**src/rtl/jbi_mout_int_arb_pkg.sv**
```systemverilog
// jbi_mout internal arbiter: shared queue bit map,
// packet type codes, state encoding and pointer helper.
package jbi_mout_int_arb_pkg;

  localparam int NQ  = 7;
  localparam int NRR = 5;

  localparam int LRQ_DBGQ_BIT    = 0;
  localparam int LRQ_SCT0RDQ_BIT = 1;
  localparam int LRQ_SCT1RDQ_BIT = 2;
  localparam int LRQ_SCT2RDQ_BIT = 3;
  localparam int LRQ_SCT3RDQ_BIT = 4;
  localparam int LRQ_PIORQQ_BIT  = 5;
  localparam int LRQ_PIOACKQ_BIT = 6;

  localparam logic [3:0] T_NONE    = 4'h0;
  localparam logic [3:0] T_RD16    = 4'h1;
  localparam logic [3:0] T_RD64    = 4'h2;
  localparam logic [3:0] T_RDER    = 4'h3;
  localparam logic [3:0] T_WRI     = 4'h4;
  localparam logic [3:0] T_WR8     = 4'h5;
  localparam logic [3:0] T_WR64    = 4'h6;
  localparam logic [3:0] T_INT_ACK = 4'h7;

  typedef enum logic [1:0] {
    ST_EMPTY,
    ST_HOLD,
    ST_BUBBLE
  } arb_state_e;

  // Pointer moves one past the granted round-robin bit, 5 wraps to 1.
  function automatic logic [2:0] rr_next(
    input logic [NQ-1:0] sel,
    input logic [2:0]    ptr
  );
    rr_next = ptr;
    for (int b = 1; b <= NRR; b++) begin
      if (sel[b]) begin
        rr_next = (b == NRR) ? 3'd1 : 3'(b + 1);
      end
    end
  endfunction

endpackage

```
**src/rtl/jbi_mout_int_arb_if.sv**
```systemverilog
// Queue-side and packet-controller-side signals of
// the jbi_mout internal arbiter.
interface jbi_mout_int_arb_if
  import jbi_mout_int_arb_pkg::*;
();

  logic [NQ-1:0]   queue_req;
  logic [4*NQ-1:0] queue_type;
  logic [NQ-1:0]   queue_pkt_avail;
  logic            int_granted;
  logic [NQ-1:0]   int_requestors;
  logic [3:0]      int_req_type;
  logic            multiple_ok;

  modport master (
    input  queue_req,
    input  queue_type,
    input  queue_pkt_avail,
    input  int_granted,
    output int_requestors,
    output int_req_type,
    output multiple_ok
  );

  modport slave (
    output queue_req,
    output queue_type,
    output queue_pkt_avail,
    output int_granted,
    input  int_requestors,
    input  int_req_type,
    input  multiple_ok
  );

endinterface

```
**src/rtl/jbi_mout_rr5.sv**
```systemverilog
// 5-way round-robin picker: first requester at or
// after i_ptr (index into i_req) gets the one-hot grant.
module jbi_mout_rr5
  import jbi_mout_int_arb_pkg::*;
(
  input  logic [NRR-1:0] i_req,
  input  logic [2:0]     i_ptr,
  output logic [NRR-1:0] o_gnt
);

  logic [3:0] w_pos;
  logic       w_found;

  always_comb begin
    o_gnt   = '0;
    w_found = 1'b0;
    w_pos   = '0;
    for (int i = 0; i < NRR; i++) begin
      w_pos = {1'b0, i_ptr} + 4'(i);
      if (w_pos >= 4'(NRR)) begin
        w_pos = w_pos - 4'(NRR);
      end
      if (!w_found && i_req[w_pos[2:0]]) begin
        o_gnt[w_pos[2:0]] = 1'b1;
        w_found           = 1'b1;
      end
    end
  end

endmodule

```
**src/rtl/jbi_mout_int_arb.sv**
```systemverilog
// JBus outbound internal request arbiter: picks one of
// seven queues and holds it until the controller grants.
module jbi_mout_int_arb
  import jbi_mout_int_arb_pkg::*;
#(
  parameter int DBG_STARVE_MAX = 16
) (
  input logic               clk,
  input logic               rst_l,
  jbi_mout_int_arb_if.master bus
);

  localparam logic [4:0] LP_MAX = 5'(DBG_STARVE_MAX);

  arb_state_e r_state;
  arb_state_e w_state_nxt;

  logic [NQ-1:0]  r_sel;
  logic [NQ-1:0]  w_sel_nxt;
  logic [NQ-1:0]  w_win;
  logic [3:0]     r_type;
  logic [3:0]     w_type_nxt;
  logic [3:0]     w_win_type;
  logic [2:0]     r_rr_ptr;
  logic [2:0]     w_rr_ptr_nxt;
  logic [2:0]     w_rr_idx;
  logic [4:0]     r_starve;
  logic [4:0]     w_starve_nxt;
  logic [NRR-1:0] w_rr_gnt;
  logic           w_dbg_starved;

  assign w_rr_idx =
    (r_rr_ptr >= 3'd1 && r_rr_ptr <= 3'd5) ?
    r_rr_ptr - 3'd1 : 3'd0;

  jbi_mout_rr5 u_rr5 (
    .i_req (bus.queue_req[LRQ_PIORQQ_BIT:LRQ_SCT0RDQ_BIT]),
    .i_ptr (w_rr_idx),
    .o_gnt (w_rr_gnt)
  );

  assign w_dbg_starved =
    bus.queue_req[LRQ_DBGQ_BIT] && (r_starve >= LP_MAX);

  // Overlapping requests resolve by position, hence if/else.
  always_comb begin
    w_win = '0;
    if (bus.queue_req[LRQ_PIOACKQ_BIT]) begin
      w_win[LRQ_PIOACKQ_BIT] = 1'b1;
    end else if (w_dbg_starved) begin
      w_win[LRQ_DBGQ_BIT] = 1'b1;
    end else if (|bus.queue_req[LRQ_PIORQQ_BIT:LRQ_SCT0RDQ_BIT]) begin
      w_win[LRQ_PIORQQ_BIT:LRQ_SCT0RDQ_BIT] = w_rr_gnt;
    end else if (bus.queue_req[LRQ_DBGQ_BIT]) begin
      w_win[LRQ_DBGQ_BIT] = 1'b1;
    end
  end

  always_comb begin
    w_win_type = T_NONE;
    for (int n = 0; n < NQ; n++) begin
      if (w_win[n]) begin
        w_win_type = bus.queue_type[4*n +: 4];
      end
    end
  end

  always_comb begin
    w_state_nxt  = r_state;
    w_sel_nxt    = r_sel;
    w_type_nxt   = r_type;
    w_rr_ptr_nxt = r_rr_ptr;
    w_starve_nxt = r_starve;
    unique case (r_state)
      ST_EMPTY: begin
        if (|bus.queue_req) begin
          w_state_nxt = ST_HOLD;
          w_sel_nxt   = w_win;
          w_type_nxt  = w_win_type;
        end
      end
      ST_HOLD: begin
        if (bus.int_granted) begin
          w_state_nxt  = ST_BUBBLE;
          w_sel_nxt    = '0;
          w_type_nxt   = T_NONE;
          w_rr_ptr_nxt = rr_next(r_sel, r_rr_ptr);
          if (r_sel[LRQ_DBGQ_BIT]) begin
            w_starve_nxt = '0;
          end else if (bus.queue_req[LRQ_DBGQ_BIT] &&
                       r_starve < LP_MAX) begin
            w_starve_nxt = r_starve + 5'd1;
          end
        end
      end
      ST_BUBBLE: begin
        w_state_nxt = ST_EMPTY;
      end
      default: begin
        w_state_nxt = ST_EMPTY;
        w_sel_nxt   = '0;
        w_type_nxt  = T_NONE;
      end
    endcase
  end

  always_ff @(posedge clk or negedge rst_l) begin
    if (!rst_l) begin
      r_state  <= ST_EMPTY;
      r_sel    <= '0;
      r_type   <= T_NONE;
      r_rr_ptr <= 3'd1;
      r_starve <= '0;
    end else begin
      r_state  <= w_state_nxt;
      r_sel    <= w_sel_nxt;
      r_type   <= w_type_nxt;
      r_rr_ptr <= w_rr_ptr_nxt;
      r_starve <= w_starve_nxt;
    end
  end

  assign bus.int_requestors = r_sel;
  assign bus.int_req_type   = r_type;
  assign bus.multiple_ok    = |(r_sel & bus.queue_pkt_avail);

endmodule
```
**src/flat_wrapper.sv**
```systemverilog
// flat-port wrapper written by rule: the top's interface ports become plain ports
module jbi_mout_int_arb_flat import jbi_mout_int_arb_pkg::*;
#(
  parameter int DBG_STARVE_MAX = 16
)
  (clk, rst_l, bus_queue_req, bus_queue_type, bus_queue_pkt_avail, bus_int_granted, bus_int_requestors, bus_int_req_type, bus_multiple_ok);
  jbi_mout_int_arb_if bus_i ();
  input logic clk;
  input logic rst_l;
  input wire logic [$bits(bus_i.queue_req)-1:0] bus_queue_req;
  input wire logic [$bits(bus_i.queue_type)-1:0] bus_queue_type;
  input wire logic [$bits(bus_i.queue_pkt_avail)-1:0] bus_queue_pkt_avail;
  input wire logic [$bits(bus_i.int_granted)-1:0] bus_int_granted;
  output wire logic [$bits(bus_i.int_requestors)-1:0] bus_int_requestors;
  output wire logic [$bits(bus_i.int_req_type)-1:0] bus_int_req_type;
  output wire logic [$bits(bus_i.multiple_ok)-1:0] bus_multiple_ok;
  assign bus_i.queue_req = bus_queue_req;
  assign bus_i.queue_type = bus_queue_type;
  assign bus_i.queue_pkt_avail = bus_queue_pkt_avail;
  assign bus_i.int_granted = bus_int_granted;
  assign bus_int_requestors = bus_i.int_requestors;
  assign bus_int_req_type = bus_i.int_req_type;
  assign bus_multiple_ok = bus_i.multiple_ok;
  jbi_mout_int_arb #(.DBG_STARVE_MAX(DBG_STARVE_MAX)) u_core (.clk(clk), .rst_l(rst_l), .bus(bus_i));
endmodule
```
**config.mk**
```make
export PLATFORM = asap7
export DESIGN_NAME = jbi_mout_int_arb_flat
export DESIGN_NICKNAME = d
export VERILOG_FILES = /design/src/rtl/jbi_mout_int_arb_pkg.sv /design/src/rtl/jbi_mout_int_arb_if.sv /design/src/rtl/jbi_mout_rr5.sv /design/src/rtl/jbi_mout_int_arb.sv /design/src/flat_wrapper.sv
export SDC_FILE = /design/constraint.sdc
export NUM_CORES = 1
export LEC_CHECK = 0
export ABC_AREA = 1
export CAP_MARGIN = 20
export CORE_AREA = 1 1 11.8 14.1
export CORNER = BC
export CTS_BUF_LIST = BUFx16f_ASAP7_75t_R
export DETAILED_ROUTE_END_ITERATION = 10
export DIE_AREA = 0 0 12.8 15.1
export DONT_BUFFER_PORTS = 1
export PLACE_DENSITY = 0.41
export SKIP_LAST_GASP = 1
export SLEW_MARGIN = 0
export SYNTH_ARGS = -nofsm -noshare
export SYNTH_HDL_FRONTEND = slang
export SYNTH_HIERARCHICAL = 1
export SYNTH_MINIMUM_KEEP_SIZE = 0
export SYNTH_SLANG_ARGS = --single-unit
```
**constraint.sdc**
```tcl
# times in ps, capacitances in fF
create_clock -name clk -period 480 [get_ports clk]
set_input_delay 24 -clock clk [delete_from_list [all_inputs] [get_ports clk]]
set_output_delay 24 -clock clk [all_outputs]
set_load 0.5 [all_outputs]
```
## Word level (Yosys, flattened, before mapping)

Cells that the tools add are included.

| storage, ports and cells | value |
|---|---|
| flip-flop bits (word level) | 21 |
| bits of input ports | 45 |
| output and inout port bits | 12 |
| word-level logic and storage cells | 136 |

| operators by class | value |
|---|---|
| $add $sub $neg | 11 |
| $lt $le $gt $ge | 19 |
| equality and inequality tests | 4 |
| muxes and demuxes | 65 |
| bitwise logic cells | 6 |
| reduce and logical (&&, ||, !) cells | 26 |

Operators with widths:

| kind | count |
|---|---|
| 5-bit 2-to-1 mux | 9 |
| 4-bit 2-to-1 mux | 9 |
| 3-bit 2-to-1 mux | 11 |
| 7-bit case mux with 3 select lines | 1 |
| 3-bit by 4-bit less-than comparator with 1-bit output (second input constant) | 5 |
| 5-bit bitwise OR | 4 |
| 3-bit by 1-bit greater-or-equal comparator with 1-bit output (second input constant) | 6 |
| 1-bit 2-to-1 mux | 18 |
| 4-bit by 3-bit greater-or-equal comparator with 1-bit output (second input constant) | 4 |
| 1-bit binary-select mux with 3-bit select | 5 |
| 1-bit demux with 3-bit select | 5 |
| 3-bit subtractor (second input constant) | 5 |
| 7-bit 2-to-1 mux | 2 |
| 7-bit OR reduction | 2 |
| 1-bit logical AND | 12 |
| 4-bit case mux with 3 select lines | 1 |
| 3-bit AND reduction | 3 |
| 3-bit by 2-bit adder with 4-bit output (second input constant) | 2 |
| 7-bit AND | 1 |
| 6-bit 2-to-1 mux | 1 |
| 5-bit by 1-bit adder with 5-bit output (second input constant) | 1 |
| 5-bit greater-or-equal comparator (second input constant) | 1 |
| 5-bit less-than comparator (second input constant) | 1 |
| 5-bit nonzero test | 1 |
| other kinds (17) | 21 |

## Logic depth before layout (Yosys ltp)

Gate-level depths: netlist (run 1).

| logic depth | value |
|---|---|
| word-level depth | 32 |
| gate-level depth with buffers | 22 |
| depth with buffers taken out | 21 |

## By module

Netlist (run 1), hierarchy kept.

Modules (own cells, without submodules):

| module | times used | cells each | area each (µm²) | seq. area each (µm²) |
|---|---|---|---|---|
| jbi_mout_int_arb | 1 | 186 | 23.634 | 7.961 |
| jbi_mout_rr5 | 1 | 122 | 12.889 | 0.000 |

## Worst setup path after synthesis (run 1)

No wires, ideal clock.

| path | value |
|---|---|
| kind | reg-to-reg |
| start | register u_core.r_rr_ptr[0] |
| end | register u_core.r_type[0], in the netlist u_core/bus.int_req_type[0] |
| setup time | 15.4 ps |
| arrival time | 364.8 ps |
| required time | 464.6 ps |
| setup slack | 99.7 ps |
| cell stages (with the launch flop) | 21 |
| path buffers | 1 |
| clock period less this slack | 380.3 ps |
| path through | DFFASRHQNx1 -> INVx1 -> NOR2x1 -> OA21x2 -> BUFx6f -> XOR2x2 -> NAND3x1 -> AOI21x1 -> OAI21x1 -> NAND3x2 -> NOR2x2 -> NAND3x1 -> NAND3x1 -> INVx1 -> NOR2x1 -> AND2x4 -> INVx3 -> OAI21x1 -> OAI21x1 -> AOI21x1 -> OAI21x1 |

| between the ends | value |
|---|---|
| elaborated cells on any way between the ends | 91 |
| classes of those cells | 10 x add/sub; 17 x order compare; 46 x mux; 4 x bitwise; 14 x reduce/logical |

RTL lines:

| item | line | text |
|---|---|---|
| from (decl) | jbi_mout_int_arb.sv:24 | `logic [2:0] r_rr_ptr;` |
| from (signal assigned) | jbi_mout_int_arb.sv:118 | `r_rr_ptr <= w_rr_ptr_nxt;` |
| 3-bit by 1-bit greater-or-equal comparator with 1-bit output or 3-bit <= comparator (tied branches) | jbi_mout_int_arb.sv:33 | `(r_rr_ptr >= 3'd1 && r_rr_ptr <= 3'd5) ?` |
| 1-bit logical AND | jbi_mout_int_arb.sv:33 |  |
| 3-bit 2-to-1 mux (*) | jbi_mout_int_arb.sv:33 |  |
| named net u_core.w_rr_idx[0] | jbi_mout_int_arb.sv:26 | `logic [2:0] w_rr_idx;` |
| branches (longest 16 deep; another with 3-bit by 1-bit adder with 4-bit output) | n/a |  |
| 5-bit 2-to-1 mux (*) | jbi_mout_rr5.sv:23 | `if (!w_found && i_req[w_pos[2:0]]) begin` |
| named net u_core.w_rr_gnt[2] | jbi_mout_int_arb.sv:29 | `logic [NRR-1:0] w_rr_gnt;` |
| 5-bit 2-to-1 mux (*) | jbi_mout_int_arb.sv:52 | `end else if (\|bus.queue_req[LRQ_PIORQQ_BIT:LRQ_SCT0RDQ_BIT]) begin` |
| 5-bit 2-to-1 mux (*) | jbi_mout_int_arb.sv:50 | `end else if (w_dbg_starved) begin` |
| 6-bit 2-to-1 mux (*) | jbi_mout_int_arb.sv:48 | `if (bus.queue_req[LRQ_PIOACKQ_BIT]) begin` |
| 4-bit 2-to-1 mux (*) (4 in series) | jbi_mout_int_arb.sv:62 | `if (w_win[n]) begin` |
| 4-bit 2-to-1 mux (*) | jbi_mout_int_arb.sv:76 | `if (\|bus.queue_req) begin` |
| 4-bit case mux with 3 select lines (*) | jbi_mout_int_arb.sv:74 | `unique case (r_state)` |
| to (signal assigned) | jbi_mout_int_arb.sv:117 | `r_type <= w_type_nxt;` |
| to (decl) | jbi_mout_int_arb.sv:21 | `logic [3:0] r_type;` |

Mark *: on every way through the listed nets, which the timed path passes. The select of a mux whose other input is x is not followed.
A chain may end at the register's enable or synchronous reset.

## Final worst setup path (run 1)

Ends and elaborated chain as after synthesis.

==> impl_metrics.csv, run 1 <==
group,metric,value,unit
sta,fin_setup_tns,0,ps
cells_and_area,nets,374,
detailed_routing,vias,2562,
worst_setup_path,crit_path_max_incr_delay,50,ps
sta,worst_pin_slew,102,ps
sta,clock_skew,2.55,ps
worst_setup_path,cp_top_family,"simple AND/OR/NAND/NOR gates",
synthesis,synth_xor_area_frac,0.00878,
clocking,root_buffer,"BUFx16f",
synthesis,synth_compound_area_frac,0.325,
cells_and_area,syn_to_final_growth,11.3,%
cells_and_area,n_fill_cell,711,
clocking,clk_pin_slew_worst_paths,10,ps
sta,fmax,2.34,GHz
detailed_routing,drt-initial-drc-count,33,
synthesis,synth_comb_area_leader,"simple AND/OR/NAND/NOR gates",
detailed_routing,drt_pre_antenna_iters,2,
worst_setup_path,reg2reg_slack,53,ps
worst_setup_path,cp-end-kind,"flip-flop",
synthesis,synth.top_cell.area_share,0.218,
cells_and_area,multi_input_area,24.6,um2
synthesis,syn_area,36.5,um2
synthesis,synth_top_area_cell,"DFFASRHQNx1",
detailed_routing,wl_per_cell,1.90,um
sta,period_needed,427,ps
sta,hold_violations,0,
die,dieArea,193,um2
synthesis,yosys-top-cells-count,"INVx1, OAI21x1, NOR2x1, AO21x1, DFFASRHQNx1",
worst_setup_path,path_cells,"INVx1 > AND3x1 > INVx1 > NAND2x1 > NOR2x1 > AOI21x1 > AOI21x1 > NAND3x2 > NOR2x2 > NAND3x1 > NAND3x1 > INVx1 > NOR2x1 > AND2x4 > INVx3 > OAI21x1 > OAI21x1 > AOI21x1 > OAI21x1",
worst_setup_path,slowest_stage,"DFFASRHQNx1",
clocking,cts_tree,"built",
clocking,cts_made_buffers,3,
die,core-area,139,um2
sta,setup_violations,0,
synthesis,yosysWarnings,34,
worst_setup_path,start_kind,"flip-flop",
clocking,clk_latency,30,ps
detailed_routing,drc_errors,0,
worst_hold_path,hp-class,"input pin to flip-flop",
synthesis,synth_area_leaders,"DFFASRHQNx1, OAI21x1, NAND3x1",
worst_setup_path,critPathArrivalTime,440,ps
synthesis,syn_area_per_cell,0.119,um2
die,die_height,15.1,um
die,initial_utilization,0.262,
synthesis,yosysMostFrequentCell,"INVx1",
grt,grt_usage,0.0521,
synthesis,ys.flop_type,"DFFASRHQNx1",
cells_and_area,drive_gt1_frac,0.189,
worst_setup_path,cp.required,493,ps
synthesis,synthArstFlopShare,1.00,
detailed_routing,routed_wl,806,um
clocking,clockBufferDepth,2,
worst_setup_path,worst-path-max-fanout,9,
grt,grt_pass1_wl,1290,um
cells_and_area,seq_area,7.96,um2
sta,period_share,0.890,
sta,report.final.slew_viol_count,0,
status,status,"complete, no violations",
worst_setup_path,critPathKind,"flip-flop to flip-flop",
synthesis,ys_types,36,
grt,grt_pass1_vias,2487,
detailed_routing,viasPerCell,6.04,
synthesis,synth_fa_ha_area_frac,0,
clocking,cts_setup_buffers,0,
die,die_w,12.8,um
placement,gp_congestion,0.555,
clocking,htree_num_levels,1,
cells_and_area,diodes,0,
worst_setup_path,cp_num_buf_inv,4,
grt,grt-ovfl-total,0,
synthesis,yosys.area_share.simple,0.340,
synthesis,ys_seq_area_frac,0.218,
placement,numPortBuffers,0,
die,io_pins,57,
synthesis,syn_inst,308,
grt,grt_start_max_net_pins,22,
flow_run,maxCapViolCount,0,
sta,slew_headroom,0.680,
sta,rsz0062_at_grt,"no",
synthesis,synth-seq-cells,21,
die,fp-row-count,48,
detailed_routing,antenna_left,0,
clocking,clkSinkCount,21,
placement,hpwl,697,um
clocking,cts_resized,0,
[area by class of cell]
type,count,share of cell area
sequential,21,0.196
timing repair buffer,2,0.00359
tie,21,0.0226
clock buffer,3,0.0237
inverter,66,0.0782
clock inverter,1,0.00144
multi-input combinational,214,0.606
tap,96,0.0689
[metal layers]
metal / up-vias / track usage / routed length [um] / part of all wire
M1: 1032 / - / - / -
M2: 1399 / 0.108 / 296 / 0.37
M3: 90 / 0.110 / 416 / 0.52
M4: 41 / 0.0128 / 49 / 0.061
M5: 0 / 0.0203 / 43 / 0.053
M6: 0 / 0 / 0 / 0
M7: - / 0 / 0 / 0
[placed cells by master, fill, tap and decap left out]
cell	n
AO21x1	21
OR3x2	1
NOR2x1	27
BUFx2	2
OR4x1	1
NAND3x2	2
AOI22x1	1
AND3x1	5
INVx3	3
OAI22x1	8
OR3x1	1
TIEHIx1	21
NOR3x1	10
OA211x2	2
AND2x4	1
NAND3x1	18
AOI21x1	19
AO22x1	3
INVx1	57
AND4x1	1
NOR2x2	7
OAI21x1	38
INVx8	1
BUFx16f	3
DFFASRHQNx1	21
NAND2x1	13
OA21x2	12
AND2x2	15
AND3x2	1
XOR2x2	1
INVx2	5
AO21x2	1
AO32x1	1
XNOR2x2	1
NAND2x2	3
INVx4	1
[logic make-up (layout without fill, tap and decap cells)]
family,Yosys count,after routing
DFF,21,21
xor gates and xnor gates,2,2
other,1,21
buffers and inverters,72,72
AOI/OAI and AO/OA,106,106
and+or+nand+nor,106,106
[path summary, 6_finish.rpt]
| kind | depth (start not counted) | to | startpoint |
|---|---|---|---|
| worst max register to register | 19 | u_core/bus.int_req_type[0] | u_core/r_rr_ptr[0] |
| max in group asynchronous | 1 | u_core/r_rr_ptr[0] | rst_l |
| worst min register to register | 1 | u_core/bus.int_requestors[6] | u_core/bus.int_requestors[6] |
| worst max-delay path | 19 | u_core/bus.int_req_type[0] | u_core/r_rr_ptr[0] |
| min in group asynchronous | 1 | u_core/bus.int_req_type[0] | rst_l |
| worst min-delay path | 2 | u_core/r_state[0] | bus_int_granted |
[per-stage QoR]
stage | hold WS (ps) | std cells | worst slack (ps) | cell area (um2) | util
after floorplan | -1.79 | 328 | 99.7 | 37.4 | -
after global placement | 7.54 | 418 | 56.9 | 39.5 | 0.283
after detailed placement | 7.56 | 418 | 60.7 | 39.5 | 0.283
after CTS | 2.00 | 424 | 56.6 | 40.6 | 0.292
after global routing | 2.22 | 424 | 32.1 | 40.6 | 0.292
final | 2.82 | 424 | 52.9 | 40.6 | 0.292
[sequential cells by signal, summed over array words and instances, names as in the netlist]
register / cells
u_core/r_starve: 5
u_core/bus.int_req_type: 4
u_core/r_state: 2
u_core/r_rr_ptr: 3
u_core/bus.int_requestors: 7
[repair_timing]
action                                 4_1_cts  5_1_grt
setup endpoints to repair                    0        0
hold buffers                                 2        0
endpoints found under the hold margin       22        0
Power of run 1 is not shown: default switching activity piles up to over one toggle a cycle in this logic, so the estimate is an artifact.
==> inputs of run 2 (changes only) <==
- PLACE_DENSITY: 0.41 -> 0.43
- clock period: 480 -> 374 ps (I/O delays scaled with it)
==> run 2 against run 1 <==
Compared with the run above: non-clock buffer count up 35; register-to-register slack worse by 38 ps; critical path depth increased by 2; worst hold slack improved by 1.8 ps; sequential cell count is the same; final cell count grew 8.7%; first-iteration DRC count increased by 15%; utilization up 3.2 points; die area stayed put; sequential share of layout area decreased by 1.9 points; final area increased by 11%; highest routed layer unchanged.
==> impl_metrics.csv, run 2 (synthesized netlist as in run 1, its figures left out) <==
group,metric,value,unit
detailed_routing,routed_wl,866,um
worst_setup_path,cp_num_buf_inv,5,
clocking,cts_made_buffers,3,
die,die_w,12.8,um
cells_and_area,final_common_cell,"INVx1",
sta,fin_setup_tns,0,ps
detailed_routing,antenna_left,0,
detailed_routing,vias,2686,
sta,period_share,0.960,
cells_and_area,syn_to_final_growth,23.4,%
clocking,clockBufferDepth,2,
grt,grt-ovfl-total,0,
cells_and_area,drive_gt1_frac,0.296,
die,initial_utilization,0.262,
sta,fmax,2.79,GHz
worst_setup_path,slowest_stage,"DFFASRHQNx1",
sta,clock_skew,1.40,ps
grt,grt_pass1_wl,1360,um
cells_and_area,fin_cells,461,
worst_hold_path,hp-class,"input pin to flip-flop",
clocking,clkSinkCount,21,
cells_and_area,utilization,0.323,
grt,grt_usage,0.0555,
cells_and_area,final_cell_mix,"INVx1, OAI21x1, NOR2x1",
sta,period_needed,359,ps
detailed_routing,viasPerCell,5.83,
die,dieArea,193,um2
status,status,"complete, no violations",
cells_and_area,n_fill_cell,707,
worst_setup_path,cp_top_family,"simple AND/OR/NAND/NOR gates",
clocking,cts_tree,"built",
placement,dpl-instance-area,41.1,um2
detailed_routing,dr.max_layer_used,"M5",
worst_setup_path,cp-end-kind,"flip-flop",
clocking,clk_pin_slew_worst_paths,8,ps
die,core-area,139,um2
detailed_routing,routedLengthm2,320,um
detailed_routing,wl_m4,60,um
placement,hpwl,744,um
detailed_routing,drc_errors,0,
placement,dp_cells,437,
flow_run,maxCapViolCount,0,
die,fp-row-count,48,
detailed_routing,dr_wl_m3,444,um
clocking,htree_num_levels,1,
placement,gp_congestion,0.524,
sta,worst_pin_slew,100,ps
die,io_pins,57,
detailed_routing,drt-initial-drc-count,38,
cells_and_area,diodes,0,
sta,report.final.slew_viol_count,0,
worst_setup_path,crit_path_max_incr_delay,52,ps
sta,setup_violations,0,
sta,hold_violations,0,
clocking,clk_latency,29,ps
worst_setup_path,worst-path-max-fanout,6,
clocking,root_buffer,"BUFx16f",
placement,numPortBuffers,0,
sta,slew_headroom,0.687,
cells_and_area,nets,411,
grt,grt_pass1_vias,2595,
die,die_height,15.1,um
sta,rsz0062_at_grt,"yes",
worst_setup_path,cp.required,387,ps
worst_setup_path,path_cells,"BUFx3 > NOR2x1 > OA21x2 > BUFx6f > NOR2x1 > NAND2x1 > INVx2 > NOR2x1 > OR3x2 > OAI21x1 > NOR2x2 > NAND3x1 > NAND3x1 > INVx1 > NOR2x1 > AND2x4 > INVx4 > OAI21x1 > OAI21x1 > AOI21x1 > OAI21x1",
grt,grt_start_max_net_pins,22,
cells_and_area,largest_reg_flops,7,
detailed_routing,wl_per_cell,1.88,um
worst_setup_path,critPathArrivalTime,372,ps
cells_and_area,post-route-cell-area,45.1,um2
worst_setup_path,critPathKind,"flip-flop to flip-flop",
detailed_routing,drt_pre_antenna_iters,3,
worst_setup_path,start_kind,"flip-flop",
run 2: cell count changes in the layout (fill, tap and decap cells not counted), sizes merged:
cell   change
BUF       +35
NAND2      +1
XOR2       +1
run 2: layout make-up:
class / instances / area, um2 / share of cell area
inverter: 66 / 3.28 / 0.0728
tie: 21 / 0.919 / 0.0204
multi-input combinational: 216 / 25.4 / 0.564
timing repair buffer: 37 / 3.67 / 0.0816
clock inverter: 1 / 0.0437 / 0.000971
tap: 96 / 2.80 / 0.0621
sequential: 21 / 7.96 / 0.177
clock buffer: 3 / 0.962 / 0.0214
run 2: worst min-delay path: stages:
cell     delay [ps]
AO21x1           12
AOI21x1           7
OAI21x1           6
run 2: per-stage QoR:
step / setup WS (ps) / hold WS (ps)
2_1_floorplan: -5.01 / -7.09
3_3_place_gp: -2.57 / 2.29
3_5_place_dp: -4.65 / 2.29
4_1_cts: 0.0312 / 0.0319
5_1_grt: -1.12 / 5.07
6_report: 15.0 / 4.59
run 2: timing repair:
action                                  4_1_cts  5_1_grt
endpoints found under the hold margin        24        2
gates resized for setup                       0       21
hold buffers                                  3        1
pin swaps                                     1       11
gates cloned                                  1        1
setup buffers                                 3       11
endpoints found under the setup margin        4        4
run 2: layer usage:
layer  vias up  GRT usage
M1        1104          -
M2        1457      0.117
M3          93      0.116
M4          32     0.0140
M5           0     0.0213
M6           0          0
M7           -          0
run 2: final timing paths:
path | slack, ps | from | end | cells past startpoint
setup reg to reg | 15 | u_core/r_rr_ptr[1] | u_core/bus.int_req_type[1] | 21
setup / recovery | 15 | u_core/r_rr_ptr[1] | u_core/bus.int_req_type[1] | 21
max in group asynchronous | 326 | rst_l | u_core/r_rr_ptr[0] | 2
min in group asynchronous | 10 | rst_l | u_core/bus.int_req_type[1] | 2
hold reg to reg | 39 | u_core/bus.int_requestors[6] | u_core/bus.int_requestors[6] | 1
hold / removal | 5 | bus_queue_type[20] | u_core/bus.int_req_type[0] | 3
Power of run 2 is left out for the same reason.
==> inputs of run 3 (changes only) <==
- PLACE_DENSITY: 0.43 -> not set
==> run 3 against run 2 <==
Compared with the run above: non-clock buffer count decreased by 8; register-to-register slack got worse by 5 ps; die area unchanged; sequential share of layout area rose by 0.45 points; critical path depth is the same; utilization down 0.81 points; final area shrank 2.5%; maximum frequency shrank 1.4%; global-route usage down 0.54 points; sequential cell count did not move; critical path type unchanged.
==> impl_metrics.csv, run 3 (synthesized netlist as in run 1, its figures left out) <==
group,metric,value,unit
placement,hpwl,663,um
sta,clock_skew,1.34,ps
die,dieArea,193,um2
detailed_routing,antenna_left,0,
grt,grt_start_max_net_pins,22,
cells_and_area,syn_to_final_growth,20.3,%
cells_and_area,drive_gt1_frac,0.271,
worst_setup_path,cpMostUsedCell,"AOI21x1",
cells_and_area,nets,404,
worst_setup_path,critPathKind,"flip-flop to flip-flop",
clocking,htree_num_levels,1,
die,core-area,139,um2
sta,period_share,0.973,
clocking,clkSinkCount,21,
die,fp-row-count,48,
worst_setup_path,slowest_stage,"DFFASRHQNx1",
sta,slew_headroom,0.682,
worst_setup_path,worst-path-max-fanout,7,
grt,grt_pass1_wl,1290,um
detailed_routing,drt_pre_antenna_iters,3,
sta,period_needed,364,ps
detailed_routing,wl_per_cell,1.74,um
detailed_routing,routed_wl,792,um
clocking,clockBufferDepth,2,
sta,fin_setup_tns,0,ps
die,die_w,12.8,um
detailed_routing,drt-initial-drc-count,43,
cells_and_area,diodes,0,
worst_setup_path,cp.required,387,ps
sta,rsz0062_at_grt,"yes",
die,initial_utilization,0.262,
flow_run,maxCapViolCount,0,
detailed_routing,vias,2739,
sta,setup_violations,0,
clocking,cts_made_buffers,3,
die,io_pins,57,
cells_and_area,largest_reg_flops,7,
clocking,root_buffer,"BUFx16f",
grt,grt_usage,0.0501,
cells_and_area,post-route-cell-area,43.9,um2
worst_setup_path,reg2reg_slack,10,ps
grt,grt_pass1_vias,2696,
cells_and_area,final_common_cell,"INVx1",
clocking,clk_pin_slew_worst_paths,9,ps
cells_and_area,final_cell_mix,"INVx1, OAI21x1, NOR2x1",
sta,worst_pin_slew,102,ps
worst_setup_path,start_kind,"flip-flop",
detailed_routing,viasPerCell,6.03,
detailed_routing,drc_errors,0,
sta,report.final.slew_viol_count,0,
worst_setup_path,path_cells,"BUFx3 > AOI21x1 > INVx1 > OA21x2 > BUFx6f > XOR2x1 > NAND2x1 > AOI21x1 > AOI21x1 > NAND3x2 > BUFx6f > NOR3x1 > NOR2x1 > NAND3x1 > INVx1 > NOR2x2 > NAND2x1 > OAI21x1 > OAI21x1 > AOI21x1 > OAI21x1",
worst_hold_path,hp-class,"input pin to asynchronous set/reset pin",
cells_and_area,n_fill_cell,671,
worst_setup_path,critPathArrivalTime,377,ps
clocking,cts_tree,"built",
status,status,"complete, no violations",
clocking,clk_latency,29,ps
sta,fmax,2.75,GHz
placement,gp_congestion,0.565,
placement,numPortBuffers,0,
worst_setup_path,cp-end-kind,"flip-flop",
die,die_height,15.1,um
sta,hold_violations,0,
worst_setup_path,crit_path_max_incr_delay,45,ps
placement,dpl-instance-area,40.9,um2
grt,grt-ovfl-total,0,
## run 3: worst paths after layout
check | from | endpoint | cells after the start
max in group asynchronous | rst_l | u_core/r_rr_ptr[0] | 1
min reg2reg | u_core/bus.int_requestors[6] | u_core/bus.int_requestors[6] | 1
min | rst_l | u_core/r_starve[3] | 1
max reg2reg | u_core/r_rr_ptr[0] | u_core/bus.int_req_type[1] | 21
min in group clk | bus_queue_type[22] | u_core/bus.int_req_type[2] | 3
max | u_core/r_rr_ptr[0] | u_core/bus.int_req_type[1] | 21
## run 3: layer usage
layer	wire length, um	track usage	up-vias
M7	0	0	-
M5	33	0.0154	0
M6	0	0	0
M2	269	0.103	1479
M4	71	0.0150	34
M1	-	-	1092
M3	417	0.108	134
## run 3: metrics by stage
stage / utilization / setup slack, ps / hold slack [ps] / cells
final: 0.315 / 10.1 / 0.0236 / 454
after CTS: 0.307 / 0.668 / 0.529 / 447
after global placement: 0.294 / 0.399 / 0.933 / 434
after global routing: 0.315 / -5.92 / 0.801 / 454
after detailed placement: 0.294 / -4.40 / 2.24 / 434
after floorplan: - / -5.01 / -7.09 / 328
## run 3: repair_timing
action | 4_1_cts | 5_1_grt
cloned | 2 | 1
setup buffers | 4 | 6
gates resized for setup | 2 | 10
endpoints found under the hold margin | 24 | 0
pin swaps | 2 | 6
setup endpoints to repair | 4 | 4
hold buffers | 3 | 0
## run 3: cell type report
class / instances / area [um2] / area share
clock buffers: 3 / 0.962 / 0.0219
clock inverters: 1 / 0.0583 / 0.00133
inverters: 66 / 3.25 / 0.0740
multi-input cells: 217 / 25.3 / 0.576
flip-flops and latches: 21 / 7.96 / 0.181
well taps: 96 / 2.80 / 0.0637
tie cells: 21 / 0.919 / 0.0209
repair buffers: 29 / 2.67 / 0.0607
## run 3: critical path, delay by kind of cell, from the launching register on
| family | cells | cell delay [ps] |
|---|---|---|
| AOI/OAI and AO/OA | 8 | 104 |
| and+or+nand+nor | 7 | 94 |
| buffers and inverters | 5 | 73 |
| DFF | 1 | 45 |
| xor gates and xnor gates | 1 | 25 |
Power of run 3 is left out for the same reason.
